--- config.mk ---
export PLATFORM = ihp-sg13g2
export DESIGN_NAME = rsa_timing_probe
export DESIGN_NICKNAME = d
export VERILOG_FILES = /design/src/rtl/rsa_probe_pkg.sv /design/src/rtl/rsa_timing_probe_stats.sv /design/src/rtl/rsa_timing_probe.sv
export SDC_FILE = /design/constraint.sdc
export NUM_CORES = 1
export LEC_CHECK = 0
export BUFFER_PORTS_ARGS = -buffer_cell sg13g2_buf_2
export CAP_MARGIN = 15
export CELL_PAD_IN_SITES_DETAIL_PLACEMENT = 1
export CELL_PAD_IN_SITES_GLOBAL_PLACEMENT = 1
export CORE_UTILIZATION = 42
export DETAILED_ROUTE_END_ITERATION = 7
export GPL_TIMING_DRIVEN = 0
export HOLD_SLACK_MARGIN = 0.05
export PLACE_DENSITY_LB_ADDON = 0.1
export SYNTH_ARGS = -nofsm -noshare
export SYNTH_HDL_FRONTEND = slang
export SYNTH_SLANG_ARGS = --single-unit
--- constraint.sdc ---
create_clock -name clk -period 2.4 [get_ports clk]
set_clock_uncertainty 0.15 [all_clocks]
set_input_delay 0.36 -clock clk [delete_from_list [all_inputs] [get_ports clk]]
set_output_delay 0.36 -clock clk [all_outputs]
set_load 0.005 [all_outputs]
--- src/rtl/rsa_probe_pkg.sv ---
// Shared definitions for the RSA timing probe: controller state encoding and
// default sizing of the latency counter, trial counter and timeout.
package rsa_probe_pkg;

   typedef enum logic [2:0] {
      ST_IDLE   = 3'd0,
      ST_LAUNCH = 3'd1,
      ST_WAIT   = 3'd2,
      ST_GAP    = 3'd3,
      ST_DONE   = 3'd4
   } state_t;

   localparam int WIDTH_DEF    = 8;
   localparam int CNT_W_DEF    = 16;
   localparam int TRIALS_W_DEF = 8;
   localparam int TIMEOUT_DEF  = 65535;

endpackage

--- src/rtl/rsa_timing_probe_stats.sv ---
// Batch latency accumulator: min / max / sum of per-trial latencies and the
// number of trials whose decrypted message did not match.
module rsa_lat_stats #(
   parameter int CNT_W    = 16,
   parameter int TRIALS_W = 8
) (
   input  logic                      clk,
   input  logic                      rst,
   input  logic                      clear,
   input  logic                      update,
   input  logic [CNT_W-1:0]          lat,
   input  logic                      mismatch,
   output logic [CNT_W-1:0]          min_o,
   output logic [CNT_W-1:0]          max_o,
   output logic [CNT_W+TRIALS_W-1:0] sum_o,
   output logic [TRIALS_W-1:0]       errors_o
);

   logic [CNT_W-1:0]          min_q, min_d;
   logic [CNT_W-1:0]          max_q, max_d;
   logic [CNT_W+TRIALS_W-1:0] sum_q, sum_d;
   logic [TRIALS_W-1:0]       errors_q, errors_d;

   // Clear to the empty-batch values or fold in one finished trial.
   always_comb begin
      min_d    = min_q;
      max_d    = max_q;
      sum_d    = sum_q;
      errors_d = errors_q;
      if (clear) begin
         min_d    = '1;
         max_d    = '0;
         sum_d    = '0;
         errors_d = '0;
      end else if (update) begin
         min_d    = (lat < min_q) ? lat : min_q;
         max_d    = (lat > max_q) ? lat : max_q;
         sum_d    = sum_q + {{TRIALS_W{1'b0}}, lat};
         errors_d = errors_q + TRIALS_W'(mismatch);
      end
   end

   // Statistic registers; min resets to all-ones so the first trial always wins.
   always_ff @(posedge clk) begin
      if (rst) begin
         min_q    <= '1;
         max_q    <= '0;
         sum_q    <= '0;
         errors_q <= '0;
      end else begin
         min_q    <= min_d;
         max_q    <= max_d;
         sum_q    <= sum_d;
         errors_q <= errors_d;
      end
   end

   assign min_o    = min_q;
   assign max_o    = max_q;
   assign sum_o    = sum_q;
   assign errors_o = errors_q;

endmodule

--- src/rtl/rsa_timing_probe.sv ---
// Drives a batch of RSA trials (start pulse + message base+k), measures the
// cycles until each finish pulse, and returns batch statistics over a
// valid/ready handshake. Aborts the batch if a trial exceeds TIMEOUT cycles.
module rsa_timing_probe
   import rsa_probe_pkg::*;
#(
   parameter int WIDTH    = WIDTH_DEF,
   parameter int CNT_W    = CNT_W_DEF,
   parameter int TRIALS_W = TRIALS_W_DEF,
   parameter int TIMEOUT  = TIMEOUT_DEF
) (
   input  logic                      clk,
   input  logic                      rst,
   input  logic                      cmd_valid,
   output logic                      cmd_ready,
   input  logic [2*WIDTH-1:0]        cmd_m,
   input  logic [TRIALS_W-1:0]       cmd_trials,
   output logic                      rsa_start,
   output logic [2*WIDTH-1:0]        rsa_m,
   input  logic [2*WIDTH-1:0]        rsa_m_decrypted,
   input  logic                      rsa_finish,
   output logic                      res_valid,
   input  logic                      res_ready,
   output logic [CNT_W-1:0]          res_last,
   output logic [CNT_W-1:0]          res_min,
   output logic [CNT_W-1:0]          res_max,
   output logic [CNT_W+TRIALS_W-1:0] res_sum,
   output logic [TRIALS_W-1:0]       res_errors,
   output logic                      res_timeout
);

   localparam int               MW  = 2 * WIDTH;
   localparam logic [CNT_W-1:0] TMO = CNT_W'(TIMEOUT);

   state_t              state_q, state_d;
   logic [MW-1:0]       base_q, base_d;
   logic [MW-1:0]       m_q, m_d;
   logic [TRIALS_W-1:0] trials_q, trials_d;
   logic [TRIALS_W-1:0] k_q, k_d;
   logic [CNT_W-1:0]    cnt_q, cnt_d;
   logic [CNT_W-1:0]    last_q, last_d;
   logic                timeout_q, timeout_d;

   logic                stats_clear;
   logic                stats_update;
   logic [CNT_W-1:0]    lat;
   logic                mismatch;
   logic [TRIALS_W:0]   k_inc;

   function automatic logic [CNT_W-1:0] sat_inc(input logic [CNT_W-1:0] v);
      return (v == {CNT_W{1'b1}}) ? v : v + 1'b1;
   endfunction

   assign lat      = sat_inc(cnt_q);
   assign mismatch = (rsa_m_decrypted != m_q);
   assign k_inc    = {1'b0, k_q} + 1'b1;

   // Next-state and datapath control for the batch sequencer.
   always_comb begin
      state_d      = state_q;
      base_d       = base_q;
      m_d          = m_q;
      trials_d     = trials_q;
      k_d          = k_q;
      cnt_d        = cnt_q;
      last_d       = last_q;
      timeout_d    = timeout_q;
      stats_clear  = 1'b0;
      stats_update = 1'b0;
      unique case (state_q)
         ST_IDLE: begin
            if (cmd_valid) begin
               base_d      = cmd_m;
               m_d         = cmd_m;
               trials_d    = (cmd_trials == '0) ? TRIALS_W'(1) : cmd_trials;
               k_d         = '0;
               last_d      = '0;
               timeout_d   = 1'b0;
               stats_clear = 1'b1;
               state_d     = ST_LAUNCH;
            end
         end
         ST_LAUNCH: begin
            cnt_d   = '0;
            state_d = ST_WAIT;
         end
         ST_WAIT: begin
            // A finish on the timeout cycle still counts as a finish.
            if (rsa_finish) begin
               stats_update = 1'b1;
               last_d       = lat;
               k_d          = k_inc[TRIALS_W-1:0];
               if (k_inc < {1'b0, trials_q}) begin
                  m_d     = base_q + MW'(k_inc);
                  state_d = ST_GAP;
               end else begin
                  state_d = ST_DONE;
               end
            end else if (cnt_q == TMO) begin
               timeout_d = 1'b1;
               last_d    = cnt_q;
               state_d   = ST_DONE;
            end else begin
               cnt_d = sat_inc(cnt_q);
            end
         end
         ST_GAP: begin
            state_d = ST_LAUNCH;
         end
         ST_DONE: begin
            if (res_ready) begin
               state_d = ST_IDLE;
            end
         end
         default: begin
            state_d = ST_IDLE;
         end
      endcase
   end

   // State and trial registers; reset abandons any batch in flight.
   always_ff @(posedge clk) begin
      if (rst) begin
         state_q   <= ST_IDLE;
         base_q    <= '0;
         m_q       <= '0;
         trials_q  <= TRIALS_W'(1);
         k_q       <= '0;
         cnt_q     <= '0;
         last_q    <= '0;
         timeout_q <= 1'b0;
      end else begin
         state_q   <= state_d;
         base_q    <= base_d;
         m_q       <= m_d;
         trials_q  <= trials_d;
         k_q       <= k_d;
         cnt_q     <= cnt_d;
         last_q    <= last_d;
         timeout_q <= timeout_d;
      end
   end

   rsa_lat_stats #(
      .CNT_W    (CNT_W),
      .TRIALS_W (TRIALS_W)
   ) u_stats (
      .clk      (clk),
      .rst      (rst),
      .clear    (stats_clear),
      .update   (stats_update),
      .lat      (lat),
      .mismatch (mismatch),
      .min_o    (res_min),
      .max_o    (res_max),
      .sum_o    (res_sum),
      .errors_o (res_errors)
   );

   assign cmd_ready   = (state_q == ST_IDLE);
   assign rsa_start   = (state_q == ST_LAUNCH);
   assign rsa_m       = m_q;
   assign res_valid   = (state_q == ST_DONE);
   assign res_last    = last_q;
   assign res_timeout = timeout_q;

endmodule

==> impl_table.tex, run 1 <==
\begin{tabular}{lr}
\hline
Metric & Value \\
\hline
\multicolumn{2}{l}{\textbf{Power}} \\
\quad Highest ir drop seen on vdd & 8.87 mV \\
\quad Leakage & 1130 nW \\
\quad Total design power & 7.46 mW \\
\quad Pwr dens & 279 nW/µm² \\
\multicolumn{2}{l}{\textbf{Setup path}} \\
\quad Crit end category & register \\
\quad Cell family contributing the most delay on the critical path & buffers and inverters \\
\quad Crit path top cell by count & buf\_2 \\
\quad Worst path depth & 21 \\
\quad Buffers and inverters on the worst path & 11 \\
\quad Class of the most critical setup path & reg -> reg \\
\quad CP arrival & 2.92 ns \\
\quad Critical path destination & u\_stats.max\_o[11] \\
\quad Max stage delay on crit path & 0.27 ns \\
\quad Worst R2R Setup Slack & -0.43 ns \\
\quad Reg-to-Reg Start & cnt\_q[8] \\
\quad Crit Reg-Reg Endpoint & u\_stats.max\_o[11] \\
\quad Critical path launch point type & register \\
\quad Depth of the worst register-to-register path & 21 \\
\quad Cells along the critical path & buf\_8, nand4\_1, buf\_2, nor4\_2, buf\_2, buf\_2, a21o\_1, a21oi\_2, buf\_2, buf\_8, xnor2\_1, or4\_1, buf\_1, or2\_1, a221oi\_1, buf\_4, buf\_8, buf\_16, buf\_1, o21ai\_1, a21oi\_1 \\
\quad Critical-path maximum fanout & 8 \\
\quad Crit path launch & cnt\_q[8] \\
\quad Required time of the critical path & 2.49 ns \\
\quad Critical-path top delay cell & or4\_1 \\
\multicolumn{2}{l}{\textbf{Die}} \\
\quad Initial Utilization & 42.6\% \\
\quad Die height & 249 µm \\
\quad Well tap count & 0 \\
\quad Horiz. Die Dim & 249 µm \\
\quad I/O pin count & 145 \\
\quad Num rows & 56 \\
\quad Core region area & 45200 µm² \\
\quad Area of the die & 62100 µm² \\
\multicolumn{2}{l}{\textbf{Timing}} \\
\quad Relative max-transition margin & 76.1\% \\
\quad Max-slew violations & 0 \\
\quad Max-fanout violation count & 1 \\
\quad Setup ws final & -0.435 ns \\
\quad Hold Vio Cnt, Final & 0 \\
\quad Minimum clock period & 2.83 ns \\
\quad Setup violations, final & 46 \\
\quad Maximum operating frequency & 0.353 GHz \\
\quad Slew @ Worst Pin & 0.598 ns \\
\quad Unrepaired setup endpoints after global routing & yes \\
\quad Tcrit/Tclk final & 118\% \\
\multicolumn{2}{l}{\textbf{GRT}} \\
\quad Sum of overflow across all layers after global routing & 0 \\
\quad Total track usage & 12.9\% \\
\quad Pin count of the biggest net entering global routing & 17 \\
\quad Global-route wire length before repair & 91.1 mm \\
\quad Initial antenna violation count & 0 \\
\quad Vias in the first global route & 12100 \\
\multicolumn{2}{l}{\textbf{Worst hold path}} \\
\quad Hold Path Class & in -> reg \\
\multicolumn{2}{l}{\textbf{Place}} \\
\quad GP Congestion & 0.561 \\
\quad HPWL Detailed & 46.1 mm \\
\quad Number of input and output port buffers inserted & 143 \\
\multicolumn{2}{l}{\textbf{Clock network}} \\
\quad Number of sinks driven by the clock tree & 148 \\
\quad Clock H-tree levels & 5 \\
\quad Clock tree from TritonCTS & built \\
\quad Number of buffers added by the clock tree synthesis step & 49 \\
\quad Clock Tree Root & buf\_8 \\
\quad Insertion delay to the later sink of the worst-skew pair & 0.38 ns \\
\quad Clock slew at reported path FFs & 0.03 ns \\
\quad Buffer depth of the longest clock path & 3 \\
\multicolumn{2}{l}{\textbf{Status}} \\
\quad Violations in the final reports & fanout limit, setup timing \\
\quad Status & finished, violations left \\
\multicolumn{2}{l}{\textbf{Logic synthesis}} \\
\quad Post-synth top area share & 37.6\% \\
\quad Synthesized netlist cell count & 1382 \\
\quad Register bit count reported by yosys & 148 \\
\quad Synthesized cell area & 19300 µm² \\
\quad Seq/Total Area, Yosys & 37.6\% \\
\quad Leading cell types by total area after synthesis & dfrbpq\_1 (38\%), a21oi\_1 (5.6\%), xnor2\_1 (5.4\%), o21ai\_1 (5.1\%), nand2\_1 (4.9\%) \\
\quad Unique cell type count in the Yosys netlist & 37 \\
\quad Synthesized area per cell & 13.9 µm² \\
\quad Post-synth top area cell & dfrbpq\_1 \\
\quad Syn. warnings & 1 \\
\multicolumn{2}{l}{\textbf{Final layout}} \\
\quad Post-synthesis to final-layout area growth & 38.6\% \\
\quad Commonest non-fill, non-tap cell in the layout & buf\_1 \\
\quad Net count of the finished layout & 2013 \\
\quad Number of antenna diodes & 0 \\
\quad Commonest cells after routing, fill and taps aside & buf\_1 (226), buf\_2 (191), tiehi (148) \\
\quad Post-layout util & 59.1\% \\
\quad Fraction of layout cells with a size suffix above 1 & 20.4\% \\
\multicolumn{2}{l}{\textbf{Drt}} \\
\quad Wire per inst & 32.4 µm \\
\quad Mean number of vias per cell & 6.33 \\
\quad Detail Route Antenna Nets & 0 \\
\quad Post-route DRC & 0 \\
\quad Post-Route WL & 64.2 mm \\
\quad Initial DRT Pass Iterations & 5 \\
\quad First-iteration detailed-routing DRC count & 1056 \\
\quad Via count of the routed design & 12515 \\
\multicolumn{2}{l}{\textbf{Job}} \\
\quad Count of max-cap constraint violations & 0 \\
\hline
\end{tabular}
[worst min path at each step]
stage / from / end / slack (ns) / depth (start not counted)
3_5_place_dp: res_timeout / res_timeout / 0.13 / 2
5_1_grt: rst / base_q[5] / 0.11 / 3
4_1_cts: rst / base_q[5] / 0.12 / 3
6_report: rst / base_q[5] / 0.12 / 3
3_3_place_gp: res_timeout / res_timeout / 0.13 / 2
2_1_floorplan: res_timeout / res_timeout / 0.12 / 2
[cells by family after synthesis]
group	synth area share (%)
compound gates	17.8
simple gates	28.2
xor+xnor	6.55
other cells	0.0377
mux	1.04
flops	37.6
buf+inv	8.75
[power breakdown]
part	total [mW]	internal (mW)	switching, mW
Clock	2.95	1.99	0.960
Sequential	3.57	3.49	0.0828
Combinational	0.936	0.385	0.550
[worst min-delay path: stages]
cell,delay (ns)
buf_1,0.08
buf_1,0.12
a21oi_1,0.04
[timing repair]
| item | in CTS | in global routing |
|---|---|---|
| endpoints found under the hold margin | 26 | 0 |
| setup buffers | 102 | 74 |
| endpoints found under the setup margin | 90 | 99 |
| pin swaps | 98 | 94 |
| resized for setup | 159 | 97 |
| hold buffers | 25 | 0 |
[stage by stage]
step | hold slack (ns) | cells | instance area [µm²] | TNS [ns] | worst slack [ns]
3_5_place_dp | 0.130 | 1752 | 22200 | -55.04 | -1.14
4_1_cts | 0.117 | 1929 | 25700 | -7.05 | -0.224
6_report | 0.120 | 1978 | 26700 | -14.00 | -0.435
3_3_place_gp | 0.127 | 1672 | 21600 | -20.14 | -0.527
2_1_floorplan | 0.119 | 1529 | 20300 | 0 | 0.0470
5_1_grt | 0.110 | 1978 | 26700 | -22.03 | -0.576
[routing by layer]
layer	wire length (µm)	part of all wire, %	GRT usage [%]
Metal5	35	0.055	0
Metal4	4900	7.6	0.966
Metal3	25500	40	18.6
Metal2	33800	53	33.7
[cell usage after synthesis (all sizes together)]
cell type and instances:
a21o 38, a21oi 123, a221oi 45, a22oi 17, and2 38, and3 23, and4 10, buf 136
dfrbpq 148, inv 68, mux2 11, nand2 131, nand2b 38, nand3 86, nand3b 22, nand4 44
nor2 112, nor2b 11, nor3 39, nor4 19, o21ai 108, or2 15, or3 7, or4 5
tiehi 1, xnor2 72, xor2 15
[state kept, by name (all words and copies together), names as in the netlist]
name              cells
trials_q              8
cnt_q                16
u_stats.errors_o      8
k_q                   8
base_q               16
res_last             16
res_timeout           1
u_stats.max_o        16
state_q               3
u_stats.sum_o        24
u_stats.min_o        16
rsa_m                16
[final cells by class]
| class | count | area (µm²) |
|---|---|---|
| Clock inverter | 12 | 65.3 |
| Fill cell | 3163 | 18500 |
| Multi-Input combinational cell | 1029 | 10700 |
| Buffer | 119 | 1410 |
| Timing Repair Buffer | 405 | 4350 |
| Clock buffer | 49 | 1500 |
| Tie cell | 148 | 1070 |
| Inverter | 68 | 376 |
| Sequential cell | 148 | 7260 |
Note: power is estimated with default switching activity, not from simulation.
==> inputs of run 2 (changes only) <==
--- a/config.mk
+++ b/config.mk
@@ -5,11 +5,12 @@
 export SDC_FILE = /design/constraint.sdc
 export NUM_CORES = 1
 export LEC_CHECK = 0
+export ABC_AREA = 1
 export BUFFER_PORTS_ARGS = -buffer_cell sg13g2_buf_2
 export CAP_MARGIN = 15
 export CELL_PAD_IN_SITES_DETAIL_PLACEMENT = 1
 export CELL_PAD_IN_SITES_GLOBAL_PLACEMENT = 1
-export CORE_UTILIZATION = 42
+export CORE_UTILIZATION = 40
 export DETAILED_ROUTE_END_ITERATION = 7
 export GPL_TIMING_DRIVEN = 0
 export HOLD_SLACK_MARGIN = 0.05
==> impl_table.tex, run 2 <==
\begin{tabular}{lr}
\hline
Metric & Value \\
\hline
\multicolumn{2}{l}{\textbf{Place}} \\
\quad GP Congestion & 0.551 (was 0.561) \\
\quad HPWL Detailed & 33.2 mm (was 46.1 mm) \\
\quad Number of input and output port buffers inserted & 143 (unchanged) \\
\quad Placed standard-cell area & 18100 µm² (was 22200 µm²) \\
\multicolumn{2}{l}{\textbf{Clock network}} \\
\quad Insertion delay to the later sink of the worst-skew pair & 0.37 ns (was 0.38 ns) \\
\quad Clock tree from TritonCTS & built (unchanged) \\
\quad Number of buffers added by the clock tree synthesis step & 49 (unchanged) \\
\quad Clock Tree Root & buf\_8 (unchanged) \\
\quad Buffer depth of the longest clock path & 3 (unchanged) \\
\quad Clock slew at reported path FFs & 0.03 ns (about the same) \\
\quad Number of sinks driven by the clock tree & 148 (unchanged) \\
\quad Clock H-tree levels & 5 (unchanged) \\
\multicolumn{2}{l}{\textbf{Timing}} \\
\quad Max-fanout violation count & 1 (unchanged) \\
\quad Setup violations, final & 59 (was 46) \\
\quad Hold Vio Cnt, Final & 0 (unchanged) \\
\quad Relative max-transition margin & 87.3\% (was 76.1\%) \\
\quad Unrepaired setup endpoints after global routing & yes (unchanged) \\
\quad Minimum clock period & 3.31 ns (was 2.83 ns) \\
\quad Setup ws final & -0.913 ns (was -0.435 ns) \\
\quad Maximum operating frequency & 0.302 GHz (was 0.353 GHz) \\
\quad Max-slew violations & 0 (unchanged) \\
\quad Slew @ Worst Pin & 0.318 ns (was 0.598 ns) \\
\quad Tcrit/Tclk final & 138\% (was 118\%) \\
\multicolumn{2}{l}{\textbf{Logic synthesis}} \\
\quad Register bit count reported by yosys & 148 (unchanged) \\
\quad Synthesized netlist cell count & 1108 (was 1382) \\
\quad Post-synth top area share & 47.2\% (was 37.6\%) \\
\quad Unique cell type count in the Yosys netlist & 31 (was 37) \\
\quad Synthesized area per cell & 13.9 µm² (about the same) \\
\quad Seq/Total Area, Yosys & 47.2\% (was 37.6\%) \\
\quad Predominant post-synthesis flop cell & dfrbpq\_1 (unchanged) \\
\quad Syn. warnings & 1 (unchanged) \\
\quad Most instantiated cells after synthesis & inv\_1 (158), dfrbpq\_1 (148), nand2\_1 (140) (was dfrbpq\_1 (148), nand2\_1 (130), a21oi\_1 (120)) \\
\quad Synthesized cell area & 15400 µm² (was 19300 µm²) \\
\quad Leading cell type by number of instances after synthesis & inv\_1 (was dfrbpq\_1) \\
\quad Post-synth top area cell & dfrbpq\_1 (unchanged) \\
\quad Leading cell types by total area after synthesis & dfrbpq\_1 (47\%), a21oi\_1 (7.4\%), nand2\_1 (6.6\%), o21ai\_1 (6.6\%), nor2\_1 (6.1\%) (was dfrbpq\_1 (38\%), a21oi\_1 (5.6\%), xnor2\_1 (5.4\%), o21ai\_1 (5.1\%), nand2\_1 (4.9\%)) \\
\multicolumn{2}{l}{\textbf{Die}} \\
\quad Area of the die & 53300 µm² (was 62100 µm²) \\
\quad Initial Utilization & 40.8\% (was 42.6\%) \\
\quad Num rows & 51 (was 56) \\
\quad Well tap count & 0 (unchanged) \\
\quad I/O pin count & 145 (unchanged) \\
\quad Die height & 231 µm (was 249 µm) \\
\quad Core region area & 37700 µm² (was 45200 µm²) \\
\quad Horiz. Die Dim & 231 µm (was 249 µm) \\
\multicolumn{2}{l}{\textbf{Drt}} \\
\quad Post-route DRC & 0 (unchanged) \\
\quad Detail Route Antenna Nets & 0 (unchanged) \\
\quad Initial DRT Pass Iterations & 4 (was 5) \\
\quad Mean number of vias per cell & 5.62 (was 6.33) \\
\quad Post-Route WL & 50.1 mm (was 64.2 mm) \\
\quad Wire per inst & 29.0 µm (was 32.4 µm) \\
\quad Via count of the routed design & 9690 (was 12515) \\
\quad First-iteration detailed-routing DRC count & 644 (was 1056) \\
\multicolumn{2}{l}{\textbf{GRT}} \\
\quad Sum of overflow across all layers after global routing & 0 (unchanged) \\
\quad Initial antenna violation count & 0 (unchanged) \\
\quad Total track usage & 12.4\% (was 12.9\%) \\
\quad Global-route wire length before repair & 76.2 mm (was 91.1 mm) \\
\quad Vias in the first global route & 10312 (was 12100) \\
\quad Pin count of the biggest net entering global routing & 17 (unchanged) \\
\multicolumn{2}{l}{\textbf{Setup path}} \\
\quad Critical path launch point type & register (unchanged) \\
\quad Required time of the critical path & 2.50 ns (was 2.49 ns) \\
\quad Cell family contributing the most delay on the critical path & simple AND/OR/NAND/NOR gates (was buffers and inverters) \\
\quad Critical-path top delay cell & dfrbpq\_2 (was or4\_1) \\
\quad Critical-path maximum fanout & 8 (unchanged) \\
\quad Crit path top cell by count & nand3\_1 (was buf\_2) \\
\quad Crit end category & register (unchanged) \\
\quad Class of the most critical setup path & reg -> reg (unchanged) \\
\quad CP arrival & 3.42 ns (was 2.92 ns) \\
\quad Max stage delay on crit path & 0.20 ns (was 0.27 ns) \\
\quad Buffers and inverters on the worst path & 9 (was 11) \\
\multicolumn{2}{l}{\textbf{Status}} \\
\quad Violations in the final reports & fanout limit, setup timing (unchanged) \\
\quad Status & finished, violations left (unchanged) \\
\multicolumn{2}{l}{\textbf{Final layout}} \\
\quad Number of antenna diodes & 0 (unchanged) \\
\quad Commonest non-fill, non-tap cell in the layout & buf\_1 (unchanged) \\
\quad Post-layout util & 60.3\% (was 59.1\%) \\
\quad Post-route cell area & 22700 µm² (was 26700 µm²) \\
\quad Number of flip-flops in the largest register & 24 (unchanged) \\
\quad Commonest cells after routing, fill and taps aside & buf\_1 (220), buf\_2 (174), tiehi (148) (was buf\_1 (226), buf\_2 (191), tiehi (148)) \\
\quad Fraction of layout cells with a size suffix above 1 & 23.7\% (was 20.4\%) \\
\quad Net count of the finished layout & 1760 (was 2013) \\
\quad Post-synthesis to final-layout area growth & 47.9\% (was 38.6\%) \\
\multicolumn{2}{l}{\textbf{Worst hold path}} \\
\quad Hold Path Class & in -> reg (unchanged) \\
\multicolumn{2}{l}{\textbf{Job}} \\
\quad Count of max-cap constraint violations & 0 (unchanged) \\
\multicolumn{2}{l}{\textbf{Power}} \\
\quad Pwr dens & 412 nW/µm² (was 279 nW/µm²) \\
\quad Highest ir drop seen on vdd & 8.45 mV (was 8.87 mV) \\
\quad Leakage & 899 nW (was 1130 nW) \\
\hline
\end{tabular}
[run 2: changes by cell type after synthesis, sizes merged, moves of 17 or more]
cell	previous run	this run
buf	136	45
inv	68	159
nand3	86	27
a221oi	45	4
nand4	44	6
a21o	38	4
and2	38	5
xnor2	72	39
nand2	131	153
nand3b	22	2
and3	23	4
nor2	112	131
a22oi	17	34
[run 2: per-layer routing]
layer	vias to the layer above	routed length (µm)	global-route usage [%]
Metal5	-	0	0
Metal4	0	2490	1.15
Metal3	268	19800	17.5
Metal2	4601	27800	32.8
Metal1	4821	-	-
[run 2: through the flow]
| step | std cells | power (mW) | setup WS, ns | setup TNS, ns | hold slack (ns) |
|---|---|---|---|---|---|
| 2_1_floorplan | 1255 | 5.05 | -0.478 | -16.11 | 0.119 |
| 4_1_cts | 1778 | 9.08 | -0.863 | -42.50 | 0.0693 |
| 6_report | 1725 | 9.36 | -0.913 | -40.10 | 0.0852 |
| 3_5_place_dp | 1442 | 5.89 | -1.66 | -93.47 | 0.134 |
| 3_3_place_gp | 1398 | 5.73 | -1.07 | -53.82 | 0.130 |
| 5_1_grt | 1725 | 9.75 | -1.21 | -54.93 | 0.0810 |
[run 2: final timing paths]
path	end	slack, ns	start	depth (start not counted)
setup / recovery	u_stats.sum_o[14]	-0.91	cnt_q[2]	30
hold reg to reg	res_timeout	0.14	res_timeout	2
hold / removal	trials_q[0]	0.09	cmd_trials[0]	3
setup reg to reg	u_stats.sum_o[14]	-0.91	cnt_q[2]	30
[run 2: tightest hold or removal path, cell delays in order]
cell,delay [ns]
buf_2,0.06
a21oi_1,0.06
a22oi_1,0.08
[run 2: timing repair]
item	4_1_cts	5_1_grt
setup buffers	289	86
setup endpoints to repair	101	96
hold buffers	23	0
pin swaps	51	69
endpoints found under the hold margin	26	0
resized for setup	122	98
[run 2: layout make-up]
class                   count  area [µm²]
tie cells                 148        1070
multi-input cells         755        7330
flip-flops and latches    148        7260
fillers                  2632       14900
repair buffers            411        4070
clock inverters            12        65.3
inverters                 159         940
plain buffers              43         475
clock buffers              49        1500
[run 2: logic make-up (layout without fill, tap and decap cells)]
logic type | Yosys count | after routing | synth area share (%)
AO/OA/AOI/OAI | 280 | 280 | 17.2
AND/OR/NAND/NOR | 420 | 420 | 22.3
XOR/XNOR | 55 | 55 | 5.20
other | 1 | 148 | 0.0473
buffers and inverters | 204 | 674 | 8.00
flip-flops | 148 | 148 | 47.2
[run 2: power breakdown]
group / switching [mW] / internal, mW
logic: 1.34 / 0.975
registers: 0.219 / 3.87
clock network: 0.963 / 1.99
total: 2.52 / 6.84
==> inputs of run 3 (changes only) <==
--- a/config.mk
+++ b/config.mk
@@ -8,9 +8,9 @@
 export ABC_AREA = 1
 export BUFFER_PORTS_ARGS = -buffer_cell sg13g2_buf_2
 export CAP_MARGIN = 15
-export CELL_PAD_IN_SITES_DETAIL_PLACEMENT = 1
-export CELL_PAD_IN_SITES_GLOBAL_PLACEMENT = 1
-export CORE_UTILIZATION = 40
+export CELL_PAD_IN_SITES_DETAIL_PLACEMENT = 0
+export CELL_PAD_IN_SITES_GLOBAL_PLACEMENT = 2
+export CORE_UTILIZATION = 33
 export DETAILED_ROUTE_END_ITERATION = 7
 export GPL_TIMING_DRIVEN = 0
 export HOLD_SLACK_MARGIN = 0.05
==> impl_table.tex, run 3 (synthesis gave the netlist of run 2 again) <==
\begin{tabular}{lr}
\hline
Metric & Value \\
\hline
\multicolumn{2}{l}{\textbf{Timing}} \\
\quad Hold Vio Cnt, Final & 0 (unchanged) \\
\quad Max-fanout violation count & 1 (unchanged) \\
\quad Tcrit/Tclk final & 129\% (was 138\%) \\
\quad Max-slew violations & 0 (unchanged) \\
\quad Maximum operating frequency & 0.323 GHz (was 0.302 GHz) \\
\quad Slew @ Worst Pin & 0.354 ns (was 0.318 ns) \\
\quad Setup violations, final & 56 (was 59) \\
\quad Relative max-transition margin & 85.9\% (was 87.3\%) \\
\quad Minimum clock period & 3.10 ns (was 3.31 ns) \\
\quad Unrepaired setup endpoints after global routing & yes (unchanged) \\
\quad Setup ws final & -0.695 ns (was -0.913 ns) \\
\multicolumn{2}{l}{\textbf{Final layout}} \\
\quad Fillers & 2846 (was 2632) \\
\quad Commonest cells after routing, fill and taps aside & buf\_1 (207), buf\_2 (175), inv\_1 (149) (was buf\_1 (220), buf\_2 (174), tiehi (148)) \\
\quad Number of flip-flops in the largest register & 24 (unchanged) \\
\quad Total area of multi-input combinational cells & 7310 µm² (was 7330 µm²) \\
\quad Net count of the finished layout & 1749 (was 1760) \\
\quad Commonest non-fill, non-tap cell in the layout & buf\_1 (unchanged) \\
\quad Post-layout instance count excluding filler cells & 1715 (was 1725) \\
\quad Post-synthesis to final-layout area growth & 47.2\% (was 47.9\%) \\
\quad Post-layout util & 49.7\% (was 60.3\%) \\
\quad Number of antenna diodes & 0 (unchanged) \\
\quad Reg area & 7260 µm² (about the same) \\
\quad Fraction of layout cells with a size suffix above 1 & 23.1\% (was 23.7\%) \\
\multicolumn{2}{l}{\textbf{Clock network}} \\
\quad Number of sinks driven by the clock tree & 148 (unchanged) \\
\quad Clock tree from TritonCTS & built (unchanged) \\
\quad Clock H-tree levels & 5 (unchanged) \\
\quad Clock slew at reported path FFs & 0.03 ns (about the same) \\
\quad Buffer depth of the longest clock path & 3 (unchanged) \\
\quad Number of buffers added by the clock tree synthesis step & 49 (unchanged) \\
\quad Clock Tree Root & buf\_8 (unchanged) \\
\quad Insertion delay to the later sink of the worst-skew pair & 0.37 ns (about the same) \\
\multicolumn{2}{l}{\textbf{Die}} \\
\quad Area of the die & 62900 µm² (was 53300 µm²) \\
\quad Horiz. Die Dim & 251 µm (was 231 µm) \\
\quad Die height & 251 µm (was 231 µm) \\
\quad Num rows & 56 (was 51) \\
\quad I/O pin count & 145 (unchanged) \\
\quad Core region area & 45500 µm² (was 37700 µm²) \\
\quad Well tap count & 0 (unchanged) \\
\quad Initial Utilization & 33.7\% (was 40.8\%) \\
\multicolumn{2}{l}{\textbf{Setup path}} \\
\quad Max stage delay on crit path & 0.19 ns (was 0.20 ns) \\
\quad Worst R2R Setup Slack & -0.70 ns (was -0.91 ns) \\
\quad Critical-path top delay cell & dfrbpq\_2 (unchanged) \\
\quad CP arrival & 3.19 ns (was 3.42 ns) \\
\quad Class of the most critical setup path & reg -> reg (unchanged) \\
\quad Crit Reg-Reg Endpoint & u\_stats.max\_o[0] (was u\_stats.sum\_o[14]) \\
\quad Required time of the critical path & 2.49 ns (was 2.50 ns) \\
\quad Crit path top cell by count & nor3\_2 (was nand3\_1) \\
\quad Crit end category & register (unchanged) \\
\quad Critical path launch point type & register (unchanged) \\
\quad Critical-path maximum fanout & 8 (unchanged) \\
\quad Reg-to-Reg Start & cnt\_q[1] (was cnt\_q[2]) \\
\quad Depth of the worst register-to-register path & 31 (was 30) \\
\multicolumn{2}{l}{\textbf{Place}} \\
\quad Number of input and output port buffers inserted & 143 (unchanged) \\
\quad GP Congestion & 0.542 (was 0.551) \\
\quad Placed Cells incl. Taps & 1442 (unchanged) \\
\quad HPWL Detailed & 32.6 mm (was 33.2 mm) \\
\multicolumn{2}{l}{\textbf{Drt}} \\
\quad Post-Route WL & 43.4 mm (was 50.1 mm) \\
\quad Mean number of vias per cell & 5.23 (was 5.62) \\
\quad Initial DRT Pass Iterations & 4 (unchanged) \\
\quad Via count of the routed design & 8968 (was 9690) \\
\quad First-iteration detailed-routing DRC count & 391 (was 644) \\
\quad Post-route DRC & 0 (unchanged) \\
\quad Wire per inst & 25.3 µm (was 29.0 µm) \\
\quad Detail Route Antenna Nets & 0 (unchanged) \\
\multicolumn{2}{l}{\textbf{Worst hold path}} \\
\quad Hold Path Class & in -> reg (unchanged) \\
\quad Worst hold endpoint & state\_q[0] (was trials\_q[0]) \\
\quad Startpoint of the lowest-slack hold path & res\_ready (was cmd\_trials[0]) \\
\quad Worst hold path stage count & 5 (was 3) \\
\multicolumn{2}{l}{\textbf{GRT}} \\
\quad Initial antenna violation count & 0 (unchanged) \\
\quad Vias in the first global route & 9635 (was 10312) \\
\quad Global-route Metal3 utilization & 14.9\% (was 17.5\%) \\
\quad Sum of overflow across all layers after global routing & 0 (unchanged) \\
\quad Pin count of the biggest net entering global routing & 17 (unchanged) \\
\quad Layer with the highest usage & Metal2 (unchanged) \\
\quad Global-route wire length before repair & 66.9 mm (was 76.2 mm) \\
\quad Metal2 routing resource usage after global routing & 22.9\% (was 32.8\%) \\
\quad Total track usage & 9.41\% (was 12.4\%) \\
\quad Metal4 layer usage reported by global route & 0.608\% (was 1.15\%) \\
\multicolumn{2}{l}{\textbf{Power}} \\
\quad Leakage & 1540 nW (was 899 nW) \\
\quad Pwr dens & 408 nW/µm² (was 412 nW/µm²) \\
\quad Highest ir drop seen on vdd & 8.27 mV (was 8.45 mV) \\
\multicolumn{2}{l}{\textbf{Job}} \\
\quad Count of max-cap constraint violations & 0 (unchanged) \\
\multicolumn{2}{l}{\textbf{Status}} \\
\quad Status & finished, violations left (unchanged) \\
\quad Violations in the final reports & fanout limit, setup timing (unchanged) \\
\hline
\end{tabular}
-- run 3: cell types whose count changed in the layout (fill, tap and decap cells not counted), sizes merged --
cell	change
dlygate4sd3	+1
buf	-11
-- run 3: metal layers --
layer	part of all wire, %	routed length, µm
Metal2	53	23100
Metal3	44	19000
Metal4	2.9	1270
Metal5	0	0
-- run 3: report_power, final --
part           internal, mW  switching (mW)
logic                 0.982            1.26
registers              3.87           0.195
clock network          2.00           0.932
total                  6.85            2.39
-- run 3: worst max-delay path: cells and delay by family (launching register included) --
kind | cells | cell delay [ns]
and+or+nand+nor | 15 | 1.40
buffers and inverters | 11 | 0.88
AOI/OAI and AO/OA | 5 | 0.33
DFF | 1 | 0.19
-- run 3: final cells by class --
type	instances	area share [%]
clock inverters	12	0.289
multi-input cells	755	32.3
inverters	159	4.07
repair buffers	401	17.8
tie cells	148	4.75
clock buffers	50	6.68
plain buffers	42	1.97
flip-flops and latches	148	32.1
-- run 3: worst max path at each step --
| stage | slack, ns | from | cells after the start | endpoint |
|---|---|---|---|---|
| after floorplan | -0.48 | cnt_q[0] | 30 | u_stats.sum_o[23] |
| after global placement | -1.10 | cnt_q[0] | 30 | u_stats.sum_o[23] |
| after detailed placement | -1.60 | cnt_q[0] | 31 | u_stats.min_o[0] |
| after CTS | -0.77 | cnt_q[0] | 30 | u_stats.sum_o[14] |
| after global routing | -1.05 | cnt_q[1] | 32 | u_stats.sum_o[23] |
| final | -0.70 | cnt_q[1] | 31 | u_stats.max_o[0] |
-- run 3: repair_timing --
| action | 4_1_cts | 5_1_grt |
|---|---|---|
| setup buffers | 303 | 67 |
| endpoints found under the setup margin | 101 | 116 |
| cloned | 0 | 0 |
| hold buffers | 24 | 0 |
| pin swaps | 49 | 69 |
| gates resized for setup | 109 | 102 |
| endpoints found under the hold margin | 29 | 0 |
-- run 3: through the flow --
step	hold slack, ns	instance area, µm²	power [mW]	TNS (ns)	worst slack [ns]
2_1_floorplan	0.119	16500	5.05	-16.11	-0.478
3_3_place_gp	0.133	17800	5.79	-57.38	-1.10
3_5_place_dp	0.143	18100	5.89	-89.18	-1.60
4_1_cts	0.0816	22600	9.10	-36.65	-0.772
5_1_grt	0.0683	22600	9.69	-51.09	-1.05
6_report	0.0965	22600	9.24	-30.56	-0.695
